<file path="src/rtl/vga_timing_pkg.sv">
// Shared VGA 640x480@60 timing constants and receiver FSM encoding.
// Used by both the timing generator and the timing receiver.
package vga_timing_pkg;

    localparam int unsigned VGA_H_SYNC  = 96;
    localparam int unsigned VGA_H_BP    = 48;
    localparam int unsigned VGA_H_VIS   = 640;
    localparam int unsigned VGA_H_FP    = 16;
    localparam int unsigned VGA_H_FRAME = 800;

    localparam int unsigned VGA_V_SYNC  = 2;
    localparam int unsigned VGA_V_BP    = 33;
    localparam int unsigned VGA_V_VIS   = 480;
    localparam int unsigned VGA_V_FP    = 10;
    localparam int unsigned VGA_V_FRAME = 525;

    localparam int unsigned VGA_LOCK_FRAMES = 2;
    localparam int unsigned VGA_CNT_W       = 16;

    typedef enum logic [1:0] {
        SEARCH = 2'd0,
        CHECK  = 2'd1,
        LOCKED = 2'd2
    } rx_state_e;

endpackage

</file>
<file path="src/rtl/vga_sync_sampler.sv">
// Pixel-strobe gated sync history with falling-edge detection for h_sync and v_sync.
// Edge outputs are combinational and only valid on the strobe that produced them.
module vga_sync_sampler (
    input  logic i_clk,
    input  logic i_rst,
    input  logic i_pix_en,
    input  logic i_h_sync,
    input  logic i_v_sync,
    output logic o_line_start,
    output logic o_vs_fall
);

    logic r_hs_prev;
    logic r_vs_prev;

    // Syncs idle high, so history resets to 1 to avoid a spurious edge out of reset.
    always_ff @(posedge i_clk) begin
        if (i_rst) begin
            r_hs_prev <= 1'b1;
            r_vs_prev <= 1'b1;
        end else if (i_pix_en) begin
            r_hs_prev <= i_h_sync;
            r_vs_prev <= i_v_sync;
        end
    end

    assign o_line_start = i_pix_en && !i_h_sync && r_hs_prev;
    assign o_vs_fall    = i_pix_en && !i_v_sync && r_vs_prev;

endmodule

</file>
<file path="src/rtl/vga_timing_rx.sv">
// VGA timing receiver: measures line/frame lengths, locks onto the expected timing and
// emits coordinates and colour of visible pixels once locked.
module vga_timing_rx
    import vga_timing_pkg::*;
#(
    parameter int unsigned H_FRAME     = VGA_H_FRAME,
    parameter int unsigned V_FRAME     = VGA_V_FRAME,
    parameter int unsigned H_SYNC      = VGA_H_SYNC,
    parameter int unsigned H_BP        = VGA_H_BP,
    parameter int unsigned H_VIS       = VGA_H_VIS,
    parameter int unsigned V_SYNC      = VGA_V_SYNC,
    parameter int unsigned V_BP        = VGA_V_BP,
    parameter int unsigned V_VIS       = VGA_V_VIS,
    parameter int unsigned LOCK_FRAMES = VGA_LOCK_FRAMES,
    parameter int unsigned CNT_W       = VGA_CNT_W
) (
    input  logic             i_clk,
    input  logic             i_rst,
    input  logic             i_pix_en,
    input  logic             i_h_sync,
    input  logic             i_v_sync,
    input  logic [3:0]       i_red,
    input  logic [3:0]       i_green,
    input  logic [3:0]       i_blue,
    output logic             o_locked,
    output logic             o_pixel_valid,
    output logic [9:0]       o_pixel_x,
    output logic [9:0]       o_pixel_y,
    output logic [11:0]      o_pixel_rgb,
    output logic             o_frame_start,
    output logic             o_timing_err,
    output logic [CNT_W-1:0] o_h_total,
    output logic [CNT_W-1:0] o_v_total
);

    localparam int unsigned GOOD_W = $clog2(LOCK_FRAMES + 1);
    localparam logic [CNT_W-1:0] CNT_MAX   = '1;
    localparam logic [CNT_W-1:0] H_FRAME_C = CNT_W'(H_FRAME);
    localparam logic [CNT_W-1:0] V_FRAME_C = CNT_W'(V_FRAME);
    localparam logic [CNT_W-1:0] H_VIS_LO  = CNT_W'(H_SYNC + H_BP);
    localparam logic [CNT_W-1:0] H_VIS_HI  = CNT_W'(H_SYNC + H_BP + H_VIS);
    localparam logic [CNT_W-1:0] V_VIS_LO  = CNT_W'(V_SYNC + V_BP);
    localparam logic [CNT_W-1:0] V_VIS_HI  = CNT_W'(V_SYNC + V_BP + V_VIS);

    logic w_line_start;
    logic w_vs_fall;

    vga_sync_sampler u_sampler (
        .i_clk        (i_clk),
        .i_rst        (i_rst),
        .i_pix_en     (i_pix_en),
        .i_h_sync     (i_h_sync),
        .i_v_sync     (i_v_sync),
        .o_line_start (w_line_start),
        .o_vs_fall    (w_vs_fall)
    );

    logic [CNT_W-1:0]  r_h_cnt, r_v_cnt, r_h_total, r_v_total;
    logic              r_vs_pend, r_line_seen, r_frame_bad, r_discard;
    logic [GOOD_W-1:0] r_good;
    rx_state_e         r_state;
    logic              r_locked, r_pixel_valid, r_frame_start, r_timing_err;
    logic [9:0]        r_pixel_x, r_pixel_y;
    logic [11:0]       r_pixel_rgb;

    logic [CNT_W-1:0] w_h_inc, w_v_inc, w_h_tick, w_v_tick;
    logic             w_frame_evt, w_line_bad, w_frame_bad, w_h_sat, w_visible;

    assign w_h_inc     = (r_h_cnt == CNT_MAX) ? CNT_MAX : r_h_cnt + 1'b1;
    assign w_v_inc     = (r_v_cnt == CNT_MAX) ? CNT_MAX : r_v_cnt + 1'b1;
    assign w_frame_evt = w_line_start && (r_vs_pend || w_vs_fall);
    // The first measured line after SEARCH starts at an arbitrary point, so it is not judged.
    assign w_line_bad  = w_line_start && r_line_seen && (w_h_inc != H_FRAME_C);
    assign w_frame_bad = r_frame_bad || w_line_bad || (w_v_inc != V_FRAME_C);
    assign w_h_sat     = i_pix_en && !w_line_start && (r_h_cnt == CNT_MAX);
    // Counter values belonging to the current tick.
    assign w_h_tick    = w_line_start ? '0 : w_h_inc;
    assign w_v_tick    = w_frame_evt ? '0 : (w_line_start ? w_v_inc : r_v_cnt);
    assign w_visible   = (w_h_tick >= H_VIS_LO) && (w_h_tick < H_VIS_HI) &&
                         (w_v_tick >= V_VIS_LO) && (w_v_tick < V_VIS_HI);

    always_ff @(posedge i_clk) begin
        if (i_rst) begin
            r_h_cnt       <= '0;
            r_v_cnt       <= '0;
            r_h_total     <= '0;
            r_v_total     <= '0;
            r_vs_pend     <= 1'b0;
            r_line_seen   <= 1'b0;
            r_frame_bad   <= 1'b0;
            r_discard     <= 1'b0;
            r_good        <= '0;
            r_state       <= SEARCH;
            r_locked      <= 1'b0;
            r_pixel_valid <= 1'b0;
            r_pixel_x     <= '0;
            r_pixel_y     <= '0;
            r_pixel_rgb   <= '0;
            r_frame_start <= 1'b0;
            r_timing_err  <= 1'b0;
        end else begin
            r_pixel_valid <= 1'b0;
            r_frame_start <= 1'b0;
            r_timing_err  <= 1'b0;
            if (i_pix_en) begin
                r_h_cnt <= w_h_tick;
                r_v_cnt <= w_v_tick;
                if (w_line_start) begin
                    r_h_total   <= w_h_inc;
                    r_line_seen <= 1'b1;
                end
                if (w_frame_evt) begin
                    r_v_total     <= w_v_inc;
                    r_vs_pend     <= 1'b0;
                    r_frame_start <= 1'b1;
                end else if (w_vs_fall) begin
                    r_vs_pend <= 1'b1;
                end
                if (r_state == LOCKED && w_visible) begin
                    r_pixel_valid <= 1'b1;
                    r_pixel_x     <= 10'(w_h_tick - H_VIS_LO);
                    r_pixel_y     <= 10'(w_v_tick - V_VIS_LO);
                    r_pixel_rgb   <= {i_red, i_green, i_blue};
                end
                if (w_h_sat) begin
                    r_state     <= SEARCH;
                    r_locked    <= 1'b0;
                    r_good      <= '0;
                    r_line_seen <= 1'b0;
                    r_frame_bad <= 1'b0;
                    r_discard   <= 1'b0;
                end else begin
                    unique case (r_state)
                        SEARCH: begin
                            if (w_frame_evt) begin
                                r_state     <= CHECK;
                                r_good      <= '0;
                                r_frame_bad <= 1'b0;
                                r_discard   <= 1'b0;
                            end
                        end
                        CHECK: begin
                            if (w_frame_evt) begin
                                r_frame_bad <= 1'b0;
                                r_discard   <= 1'b0;
                                if (r_discard) begin
                                    r_good <= '0;
                                end else if (w_frame_bad) begin
                                    r_good       <= '0;
                                    r_timing_err <= 1'b1;
                                end else if (32'(r_good) + 1 == LOCK_FRAMES) begin
                                    r_state  <= LOCKED;
                                    r_locked <= 1'b1;
                                    r_good   <= '0;
                                end else begin
                                    r_good <= r_good + 1'b1;
                                end
                            end else if (w_line_bad) begin
                                r_frame_bad <= 1'b1;
                            end
                        end
                        LOCKED: begin
                            if (w_line_bad || (w_frame_evt && w_frame_bad)) begin
                                r_state      <= CHECK;
                                r_locked     <= 1'b0;
                                r_good       <= '0;
                                r_timing_err <= 1'b1;
                                r_frame_bad  <= 1'b0;
                                // A mid-frame loss leaves a torn frame that must not be judged.
                                r_discard    <= !w_frame_evt;
                            end
                        end
                        default: begin
                            r_state  <= SEARCH;
                            r_locked <= 1'b0;
                        end
                    endcase
                end
            end
        end
    end

    assign o_locked      = r_locked;
    assign o_pixel_valid = r_pixel_valid;
    assign o_pixel_x     = r_pixel_x;
    assign o_pixel_y     = r_pixel_y;
    assign o_pixel_rgb   = r_pixel_rgb;
    assign o_frame_start = r_frame_start;
    assign o_timing_err  = r_timing_err;
    assign o_h_total     = r_h_total;
    assign o_v_total     = r_v_total;

endmodule

</file>
<file path="config.mk">
export PLATFORM = ihp-sg13g2
export DESIGN_NAME = vga_timing_rx
export DESIGN_NICKNAME = d
export VERILOG_FILES = /design/src/rtl/vga_timing_pkg.sv /design/src/rtl/vga_sync_sampler.sv /design/src/rtl/vga_timing_rx.sv
export SDC_FILE = /design/constraint.sdc
export NUM_CORES = 1
export LEC_CHECK = 0
export BUFFER_PORTS_ARGS = -buffer_cell sg13g2_buf_4
export CORE_AREA = 18 18 234 184
export CTS_CLUSTER_SIZE = 4
export DETAILED_ROUTE_END_ITERATION = 16
export DIE_AREA = 0 0 252 202
export HOLD_SLACK_MARGIN = 0.08
export PLACE_DENSITY_LB_ADDON = 0.2
export SLEW_MARGIN = 10
export SYNTH_ARGS = -nofsm -noshare
export SYNTH_HDL_FRONTEND = slang
export SYNTH_SLANG_ARGS = --single-unit
</file>
<file path="constraint.sdc">
create_clock -name i_clk -period 1.75 [get_ports i_clk]
set_clock_uncertainty 0.1 [all_clocks]
set_input_delay 0.175 -clock i_clk [delete_from_list [all_inputs] [get_ports i_clk]]
set_output_delay 0.175 -clock i_clk [all_outputs]
set_load 0.01 [all_outputs]
</file>
==> impl_metrics.py, run 1 <==
metrics = {
    "timing": {
        "drv_slew": 0,
        "fin_crit_ns": 1.97,
        "tightest_slew_ns": 0.270,
        "hold_viol": 0,
        "finalCritPeriodShare_pct": 113,
        "rsz0062_at_grt": "yes",
        "max_freq_ghz": 0.507,
        "fin_ws_ns": -0.221,
        "drv_fanout": 1,
        "fin_setup_tns_ns": -7.79,
        "relSlewSlack_pct": 89.2,
        "setup_violations": 41,
    },
    "logic_synthesis": {
        "syn_inst": 794,
        "syn_area_um2": 12100,
        "yosysSeqAreaShare_pct": 44.5,
        "synth_ff_type": "dfrbpq_1",
        "yosys_warnings": 1,
        "synth.ff_latch_count": 110,
        "avgSynthCellArea_um2": 15.3,
        "synth_cell_types": 34,
    },
    "routing": {
        "drtPass1Iterations": 4,
        "wl_metal3_um": 13500,
        "wl_metal2_um": 15700,
        "drc_errors": 0,
        "wl_per_cell_um": 24.0,
        "ant_nets": 0,
        "avgViaCountPerCell": 5.43,
        "wl_um": 30100,
        "vias": 6825,
        "wl_metal4_um": 934,
        "first_iter_violations": 449,
    },
    "global_route": {
        "grt_max_degree": 17,
        "grt_pass1_vias": 7201,
        "overflow": 0,
        "grt_use_total_pct": 7.92,
        "antenna_found_initial": 0,
        "grt_pass1_wl_um": 47500,
    },
    "layout": {
        "fin_util_pct": 49.3,
        "layout_commonest_cell": "buf_1",
        "stdcell_count": 1257,
        "fin_nets": 1274,
        "drive_gt1_share_pct": 16.1,
        "syn2layout_area_growth_pct": 42.6,
        "layout_common_cells": "buf_1 (256), tiehi (110), dfrbpq_1 (102)",
        "n_antenna_cell": 0,
    },
    "worst_setup_path": {
        "reg2reg_depth": 12,
        "rr_endpoint": "o_pixel_y[3]",
        "rrSetupSlack_ns": -0.22,
        "crit_type": "reg -> reg",
        "r2r_start": "r_v_cnt[0]",
        "cp-end-kind": "register",
        "critPathRequiredTime_ns": 1.83,
        "worstPathMaxFanout": 6,
        "critPathArrivalTime_ns": 2.05,
        "start_kind": "register",
    },
    "job": {
        "cap_viol_max_count": 0,
    },
    "clock_network": {
        "clkTransAtPathRegs_ns": 0.03,
        "cts_max_level": 4,
        "clkSinkCount": 110,
        "cts_tree": "done",
        "clk_latency_ns": 0.30,
        "cts_buffers": 17,
        "clockRootBuffer": "buf_8",
        "clk_path_buf_depth": 2,
    },
    "die": {
        "initial_core_util_pct": 34.6,
        "die_w_um": 252,
        "die_area_um2": 50900,
        "rows": 43,
        "core-area_um2": 35000,
        "well_tap_count": 0,
        "die-height_um": 202,
        "ios": 85,
    },
    "power": {
        "power.leakage_uw": 1.20,
        "peakVddDrop_v": 0.0105,
        "powerDensity_nw_per_um2": 341,
    },
    "min_path": {
        "hold_depth": 3,
        "hp-start": "i_rst",
        "holdPathEnd": "o_h_total[2]",
        "hold_class": "in -> reg",
    },
    "status": {
        "status": "finished, violations left",
        "violations": "max-fanout violations, negative setup slack",
    },
    "placement": {
        "place_inst": 1166,
        "place.gp.congestion": 0.497,
        "port_buffers": 84,
        "dpl.hpwl_um": 23600,
    },
}
==> worst max-delay path by stage <==
stage	from	to	depth (start not counted)
after global routing	r_v_cnt[0]	o_pixel_y[3]	12
after CTS	r_h_cnt[9]	o_pixel_x[9]	10
final	r_v_cnt[0]	o_pixel_y[3]	12
after global placement	r_v_cnt[2]	o_pixel_y[8]	11
after detailed placement	i_pix_en	o_pixel_y[7]	12
after floorplan	r_h_cnt[4]	o_pixel_rgb[10]	12
==> cell usage after synthesis, types with 14 or more instances <==
master	number	area, um^2
a21oi_1	78	708
a221oi_1	14	203
a22oi_1	14	152
and2_1	21	191
buf_1	48	348
buf_2	25	227
dfrbpq_1	110	5390
inv_1	24	131
mux2_1	35	635
nand2_1	64	464
nand3_1	31	281
nor2_1	78	566
nor2b_1	46	417
nor3_1	34	308
o21ai_1	44	399
==> layer usage <==
| metal | share of wire [%] | vias up | global-route usage, % |
|---|---|---|---|
| Metal5 | 0 | - | 0 |
| Metal4 | 3.1 | 0 | 0.0425 |
| Metal3 | 45 | 139 | 13.0 |
| Metal2 | 52 | 3020 | 19.3 |
| Metal1 | - | 3666 | - |
==> metrics by stage <==
step / area [um^2] / hold WS [ns] / setup WS [ns] / power [uW]
3_5_place_dp: 15500 / 0.174 / -0.247 / 3780
6_report: 17300 / 0.126 / -0.221 / 5890
4_1_cts: 17100 / 0.121 / -0.138 / 5950
3_3_place_gp: 15500 / 0.161 / -0.192 / 3780
2_1_floorplan: 13000 / 0.149 / -0.0716 / 3650
5_1_grt: 17300 / 0.144 / -0.309 / 6090
==> what timing repair did <==
item	CTS	global route
setup buffers	51	23
pin swaps	30	19
endpoints found under the setup margin	40	57
resized for setup	31	24
hold endpoints to repair	18	0
hold buffers	18	0
==> sequential cells by signal, indices dropped and copies added, names as in the netlist <==
signal / cells
r_frame_bad: 1
o_pixel_rgb: 12
u_sampler.r_vs_prev: 1
o_pixel_y: 10
u_sampler.r_hs_prev: 1
o_locked: 1
o_v_total: 16
r_discard: 1
r_good: 2
r_vs_pend: 1
o_pixel_x: 10
o_pixel_valid: 1
r_v_cnt: 16
o_timing_err: 1
o_h_total: 16
r_line_seen: 1
r_state: 2
r_h_cnt: 16
o_frame_start: 1
==> power by group <==
part	total, uW	switching, uW	internal (uW)
clock	2110	741	1370
sequential	3460	14.0	3440
combinational	322	186	136
==> cell type report <==
| cell class | instances | area (um^2) |
|---|---|---|
| fill | 2123 | 17800 |
| multi-input combinational | 579 | 6030 |
| sequential | 110 | 5400 |
| timing repair buffer | 415 | 4160 |
| tie | 110 | 798 |
| clock buffer | 17 | 749 |
| inverter | 24 | 131 |
| clock inverter | 2 | 10.9 |
==> kinds of logic after synthesis <==
logic type	after synthesis	synth area share, %
buffers and inverters	104	7.04
multiplexers	35	5.24
AND/OR/NAND/NOR	363	27.5
other	1	0.0599
XOR/XNOR	19	2.28
flip-flops	110	44.5
AO/OA/AOI/OAI	162	13.3
==> worst max-delay path, cell delays in order (launching register included) <==
cell      delay (ns)
dfrbpq_2        0.19
buf_1           0.07
and4_2          0.19
buf_2           0.11
nand3b_1        0.14
a221oi_1        0.28
buf_1           0.12
nor2_1          0.05
a21o_1          0.13
nand4_1         0.06
buf_4           0.15
buf_8           0.10
mux2_1          0.16
(Power assumes the default switching activity.)
==> run 2: changes to the inputs <==
--- a/config.mk
+++ b/config.mk
@@ -6,11 +6,12 @@
 export NUM_CORES = 1
 export LEC_CHECK = 0
 export BUFFER_PORTS_ARGS = -buffer_cell sg13g2_buf_4
-export CORE_AREA = 18 18 234 184
+export CORE_AREA = 18 18 197 218
 export CTS_CLUSTER_SIZE = 4
 export DETAILED_ROUTE_END_ITERATION = 16
-export DIE_AREA = 0 0 252 202
+export DIE_AREA = 0 0 215 236
 export HOLD_SLACK_MARGIN = 0.08
+export MAX_ROUTING_LAYER = Metal4
 export PLACE_DENSITY_LB_ADDON = 0.2
 export SLEW_MARGIN = 10
 export SYNTH_ARGS = -nofsm -noshare
==> impl_metrics.py, run 2 (same netlist as run 1, synthesis figures left out) <==
metrics = {
    "job": {
        "cap_viol_max_count": 0,
    },
    "routing": {
        "drc_errors": 0,
        "first_iter_violations": 399,
        "wl_metal2_um": 16100,
        "wl_um": 29000,
        "top_layer": "Metal4",
        "wl_metal4_um": 1250,
        "ant_nets": 0,
        "vias": 6668,
        "wl_per_cell_um": 23.9,
        "wl_metal3_um": 11600,
        "drtPass1Iterations": 5,
        "avgViaCountPerCell": 5.50,
    },
    "die": {
        "die-height_um": 236,
        "ios": 85,
        "rows": 52,
        "die_w_um": 215,
        "well_tap_count": 0,
        "core-area_um2": 35100,
        "initial_core_util_pct": 34.5,
        "die_area_um2": 50700,
    },
    "timing": {
        "drv_fanout": 1,
        "hold_viol": 0,
        "fin_crit_ns": 1.91,
        "relSlewSlack_pct": 89.2,
        "setup_violations": 36,
        "rsz0062_at_grt": "yes",
        "drv_slew": 0,
        "tightest_slew_ns": 0.270,
        "finalCritPeriodShare_pct": 109,
        "fin_ws_ns": -0.158,
        "max_freq_ghz": 0.524,
        "hold-worst-slack_ns": 0.171,
    },
    "layout": {
        "drive_gt1_share_pct": 14.6,
        "multiInputGateArea_um2": 5940,
        "n_antenna_cell": 0,
        "stdcell_count": 1212,
        "fin_nets": 1229,
        "layout_commonest_cell": "buf_1",
        "regArea_um2": 5400,
        "syn2layout_area_growth_pct": 37.8,
        "layout_common_cells": "buf_1 (220), tiehi (110), dfrbpq_1 (106)",
        "nFillCells": 2160,
    },
    "worst_setup_path": {
        "critPathRequiredTime_ns": 1.83,
        "cp-end-kind": "register",
        "worstPathMaxFanout": 8,
        "critPathArrivalTime_ns": 1.99,
        "worst_path_max_delay_cell": "and4_1",
        "start_kind": "register",
        "cpLargestDelayFamily": "simple AND/OR/NAND/NOR gates",
        "critPathBufInv": 4,
        "path_cells": "nand4_1 > buf_4 > buf_1 > nor3_2 > a22oi_1 > a22oi_1 > and4_1 > nand4_1 > buf_8 > buf_8 > mux2_1",
        "slowest_delay_ns": 0.20,
        "crit_type": "reg -> reg",
    },
    "power": {
        "powerDensity_nw_per_um2": 351,
        "peakVddDrop_v": 0.00842,
        "power.leakage_uw": 1.24,
    },
    "clock_network": {
        "clk_latency_ns": 0.31,
        "clkSinkCount": 110,
        "cts_max_level": 4,
        "clkTransAtPathRegs_ns": 0.03,
        "cts_tree": "done",
        "clockRootBuffer": "buf_8",
        "clk_path_buf_depth": 2,
        "cts_buffers": 17,
    },
    "placement": {
        "dpl.hpwl_um": 23500,
        "place_inst": 1165,
        "port_buffers": 84,
        "place.gp.congestion": 0.586,
    },
    "global_route": {
        "grt_use_total_pct": 10.8,
        "grt_pass1_wl_um": 45900,
        "antenna_found_initial": 0,
        "overflow": 0,
        "grt_max_degree": 17,
        "grt_pass1_vias": 7018,
    },
    "status": {
        "violations": "max-fanout violations, negative setup slack",
        "status": "finished, violations left",
    },
    "min_path": {
        "hold_class": "reg -> reg",
    },
}
## run 2: cell count changes in the layout (fill, tap and decap cells not counted), moves of 3 or more
cell and change:
buf_1 -36, buf_8 -7, dfrbpq_1 +4, a21oi_2 -7, dfrbpq_2 -4, dlygate4sd3_1 -3
nand2_1 +3, a21oi_1 +7, nand2_2 -3
## run 2: power breakdown
group / switching [uW] / total (uW) / internal, uW
sequential: 13.3 / 3460 / 3440
clock: 715 / 2090 / 1370
combinational: 185 / 316 / 131
total: 913 / 5860 / 4950
## run 2: per-layer routing
| metal | vias to the layer above | global-route usage, % |
|---|---|---|
| Metal1 | 3569 | - |
| Metal2 | 2940 | 20.4 |
| Metal3 | 159 | 11.6 |
| Metal4 | 0 | 0.243 |
| Metal5 | - | - |
## run 2: worst min-delay path, delay by kind of cell (launching register included)
family / cells / cell delay (ns)
AOI/OAI and AO/OA: 1 / 0.03
DFF: 1 / 0.18
and+or+nand+nor: 1 / 0.03
## run 2: worst paths after layout
path | startpoint | endpoint | slack [ns] | cells after the start
min | r_good[1] | r_good[1] | 0.17 | 2
max reg2reg | r_v_cnt[3] | o_pixel_rgb[9] | -0.16 | 11
max | r_v_cnt[3] | o_pixel_rgb[9] | -0.16 | 11
min reg2reg | r_good[1] | r_good[1] | 0.17 | 2
## run 2: final cells by class
type | instances | area share, %
inverters | 24 | 0.783
clock buffers | 17 | 4.49
flip-flops and latches | 110 | 32.3
clock inverters | 2 | 0.0652
tie cells | 110 | 4.78
repair buffers | 370 | 22.0
multi-input cells | 579 | 35.6
## run 2: through the flow
step	utilization [%]	cell area, um^2	total power (uW)	TNS [ns]	worst slack [ns]
after detailed placement	44.1	15500	3780	-11.83	-0.392
after global routing	47.6	16700	6040	-10.52	-0.335
final	47.6	16700	5860	-4.51	-0.158
after CTS	47.3	16600	5920	-4.61	-0.157
after floorplan	-	13000	3650	-2.10	-0.0716
after global placement	44.1	15500	3780	-12.64	-0.414
## run 2: what timing repair did
action	4_1_cts	5_1_grt
endpoints found under the setup margin	39	44
pin swaps	10	9
gates resized for setup	16	11
setup buffers	8	5
hold buffers	15	0
hold endpoints to repair	18	0
==> run 3: changes to the inputs <==
--- a/config.mk
+++ b/config.mk
@@ -6,14 +6,15 @@
 export NUM_CORES = 1
 export LEC_CHECK = 0
 export BUFFER_PORTS_ARGS = -buffer_cell sg13g2_buf_4
-export CORE_AREA = 18 18 197 218
+export CORE_AREA = 18 18 198 219
 export CTS_CLUSTER_SIZE = 4
 export DETAILED_ROUTE_END_ITERATION = 16
-export DIE_AREA = 0 0 215 236
+export DIE_AREA = 0 0 216 237
 export HOLD_SLACK_MARGIN = 0.08
 export MAX_ROUTING_LAYER = Metal4
 export PLACE_DENSITY_LB_ADDON = 0.2
 export SLEW_MARGIN = 10
 export SYNTH_ARGS = -nofsm -noshare
 export SYNTH_HDL_FRONTEND = slang
+export SYNTH_HIERARCHICAL = 1
 export SYNTH_SLANG_ARGS = --single-unit
==> impl_metrics.py, run 3 <==
metrics = {
    "status": {
        "status": "finished, violations left",
        "violations": "max-fanout violations, negative setup slack",
    },
    "worst_setup_path": {
        "rr_endpoint": "o_pixel_rgb[0]",
        "cp-end-kind": "register",
        "worst-path-stages": 13,
        "worstSetupEndpoint": "o_pixel_rgb[0]",
        "critPathArrivalTime_ns": 1.98,
        "rrSetupSlack_ns": -0.14,
        "cpLargestDelayFamily": "compound AO/OA/AOI/OAI gates",
        "reg2reg_depth": 13,
        "slowest_delay_ns": 0.21,
        "crit_type": "reg -> reg",
        "path_cells": "nand2_2 > nor2_2 > buf_8 > buf_1 > o21ai_1 > o21ai_1 > a221oi_1 > a21o_1 > or4_1 > a221oi_1 > buf_8 > buf_16 > mux2_1",
        "r2r_start": "u_sampler/r_hs_prev",
        "worstPathMaxFanout": 8,
        "startpoint": "u_sampler/r_hs_prev",
        "critPathBufInv": 4,
        "start_kind": "register",
        "critPathRequiredTime_ns": 1.84,
        "worst_path_max_delay_cell": "or4_1",
    },
    "placement": {
        "place_inst": 1111,
        "dpl.hpwl_um": 21500,
        "place.gp.congestion": 0.615,
        "port_buffers": 84,
        "placed_area_um2": 15000,
    },
    "layout": {
        "drive_gt1_share_pct": 16.7,
        "multiInputGateArea_um2": 5810,
        "nFillCells": 2126,
        "stdcell_count": 1168,
        "layout_commonest_cell": "buf_1",
        "fin_nets": 1185,
        "regArea_um2": 5410,
        "final_area_um2": 16500,
        "layout_common_cells": "buf_1 (185), tiehi (110), dfrbpq_1 (101)",
        "n_antenna_cell": 0,
        "syn2layout_area_growth_pct": 34.6,
    },
    "routing": {
        "wl_um": 27500,
        "wl_per_cell_um": 23.5,
        "drtPass1Iterations": 4,
        "vias": 6472,
        "first_iter_violations": 309,
        "drc_errors": 0,
        "ant_nets": 0,
        "avgViaCountPerCell": 5.54,
    },
    "logic_synthesis": {
        "yosysMostFrequentCell": "dfrbpq_1",
        "synth.area.top_cells": "dfrbpq_1 (44%), a21oi_1 (5.8%), mux2_1 (5.3%)",
        "syn_area_um2": 12300,
        "synth_cell_types": 39,
        "syn_inst": 785,
        "avgSynthCellArea_um2": 15.6,
        "synth_top_area_share_pct": 43.9,
        "yosys_warnings": 4,
        "synth_ff_type": "dfrbpq_1",
        "yosysTopAreaCell": "dfrbpq_1",
        "yosysSeqAreaShare_pct": 43.9,
        "synthTopCellsByCount": "dfrbpq_1 (110), a21oi_1 (79), o21ai_1 (62)",
        "synth.ff_latch_count": 110,
    },
    "die": {
        "core-area_um2": 35300,
        "die-height_um": 237,
        "well_tap_count": 0,
        "die_w_um": 216,
        "rows": 52,
        "ios": 85,
        "initial_core_util_pct": 34.8,
        "die_area_um2": 51200,
    },
    "timing": {
        "hold_viol": 0,
        "drv_slew": 0,
        "tightest_slew_ns": 0.328,
        "setup_violations": 31,
        "relSlewSlack_pct": 86.9,
        "hold-worst-slack_ns": 0.116,
        "rsz0062_at_grt": "yes",
        "fin_ws_ns": -0.145,
        "max_freq_ghz": 0.528,
        "fin_crit_ns": 1.89,
        "drv_fanout": 1,
        "finalCritPeriodShare_pct": 108,
    },
    "global_route": {
        "grt_pass1_wl_um": 42800,
        "grt_use_total_pct": 10.1,
        "grt_pass1_vias": 6700,
        "antenna_found_initial": 0,
        "grt_max_degree": 17,
        "overflow": 0,
    },
    "power": {
        "peakVddDrop_v": 0.00891,
        "powerDensity_nw_per_um2": 352,
        "power.leakage_uw": 1.27,
    },
    "clock_network": {
        "clkSinkCount": 110,
        "clk_latency_ns": 0.31,
        "cts_max_level": 4,
        "cts_buffers": 17,
        "clockRootBuffer": "buf_8",
        "clk_path_buf_depth": 2,
        "clkTransAtPathRegs_ns": 0.03,
        "cts_tree": "done",
    },
    "min_path": {
        "hold_class": "in -> reg",
    },
    "job": {
        "cap_viol_max_count": 0,
    },
}
## run 3: changes by cell type after synthesis, sizes merged, moves of 7 or more
cell	previous run	this run
inv	24	31
or2	5	12
o21ai	44	62
nor2	78	58
a21o	11	26
nand2	64	53
nand3	31	14
## run 3: cell type report
class	instances	area share, %
inverters	31	1.04
repair buffers	340	21.7
tie cells	110	4.83
flip-flops and latches	110	32.7
multi-input cells	558	35.1
clock buffers	17	4.54
clock inverters	2	0.0659
## run 3: cell families after synthesis
family / share of synthesized area (%)
buffers and inverters: 9.65
muxes: 5.32
AOI/OAI and AO/OA: 16.1
other: 0.118
DFF: 43.9
and+or+nand+nor: 22.8
xor gates and xnor gates: 2.13
## run 3: worst min path at each step
stage                         start            end  slack (ns)  cells past startpoint
after floorplan           r_good[1]      r_good[1]        0.15                      2
after global placement    r_good[1]      r_good[1]        0.17                      2
after detailed placement  r_good[1]      r_good[1]        0.17                      2
after CTS                     i_rst  o_v_total[12]        0.10                      3
after global routing          i_rst   o_v_total[7]        0.11                      3
final                         i_rst   o_v_total[0]        0.12                      3
## run 3: timing repair
action / in CTS / in global routing
setup buffers: 19 / 9
resized for setup: 14 / 49
pin swaps: 19 / 28
setup endpoints to repair: 40 / 60
endpoints found under the hold margin: 14 / 0
hold buffers: 15 / 0
## run 3: worst min-delay path: stages
cell and delay (ns):
buf_4 0.08, buf_1 0.16, nor2_1 0.07
## run 3: where the power goes
group	total, uW	switching [uW]	internal, uW
clock network	2110	739	1370
registers	3430	7.52	3420
logic	276	161	115
total	5820	907	4910
## run 3: per-stage QoR
stage / utilization, % / power (uW) / setup TNS [ns] / setup slack, ns
after floorplan: - / 3600 / -1.52 / -0.100
after global placement: 42.6 / 3700 / -7.32 / -0.236
after detailed placement: 42.6 / 3700 / -8.63 / -0.322
after CTS: 46.1 / 5860 / -2.56 / -0.131
after global routing: 46.8 / 6000 / -7.57 / -0.291
final: 46.8 / 5820 / -2.84 / -0.145
## run 3: layer usage
layer / global-route usage, % / vias up / wire (um)
Metal4: 0 / 0 / 780
Metal3: 12.2 / 118 / 13000
Metal1: - / 3446 / -
Metal2: 17.3 / 2908 / 13700
Metal5: - / - / 0
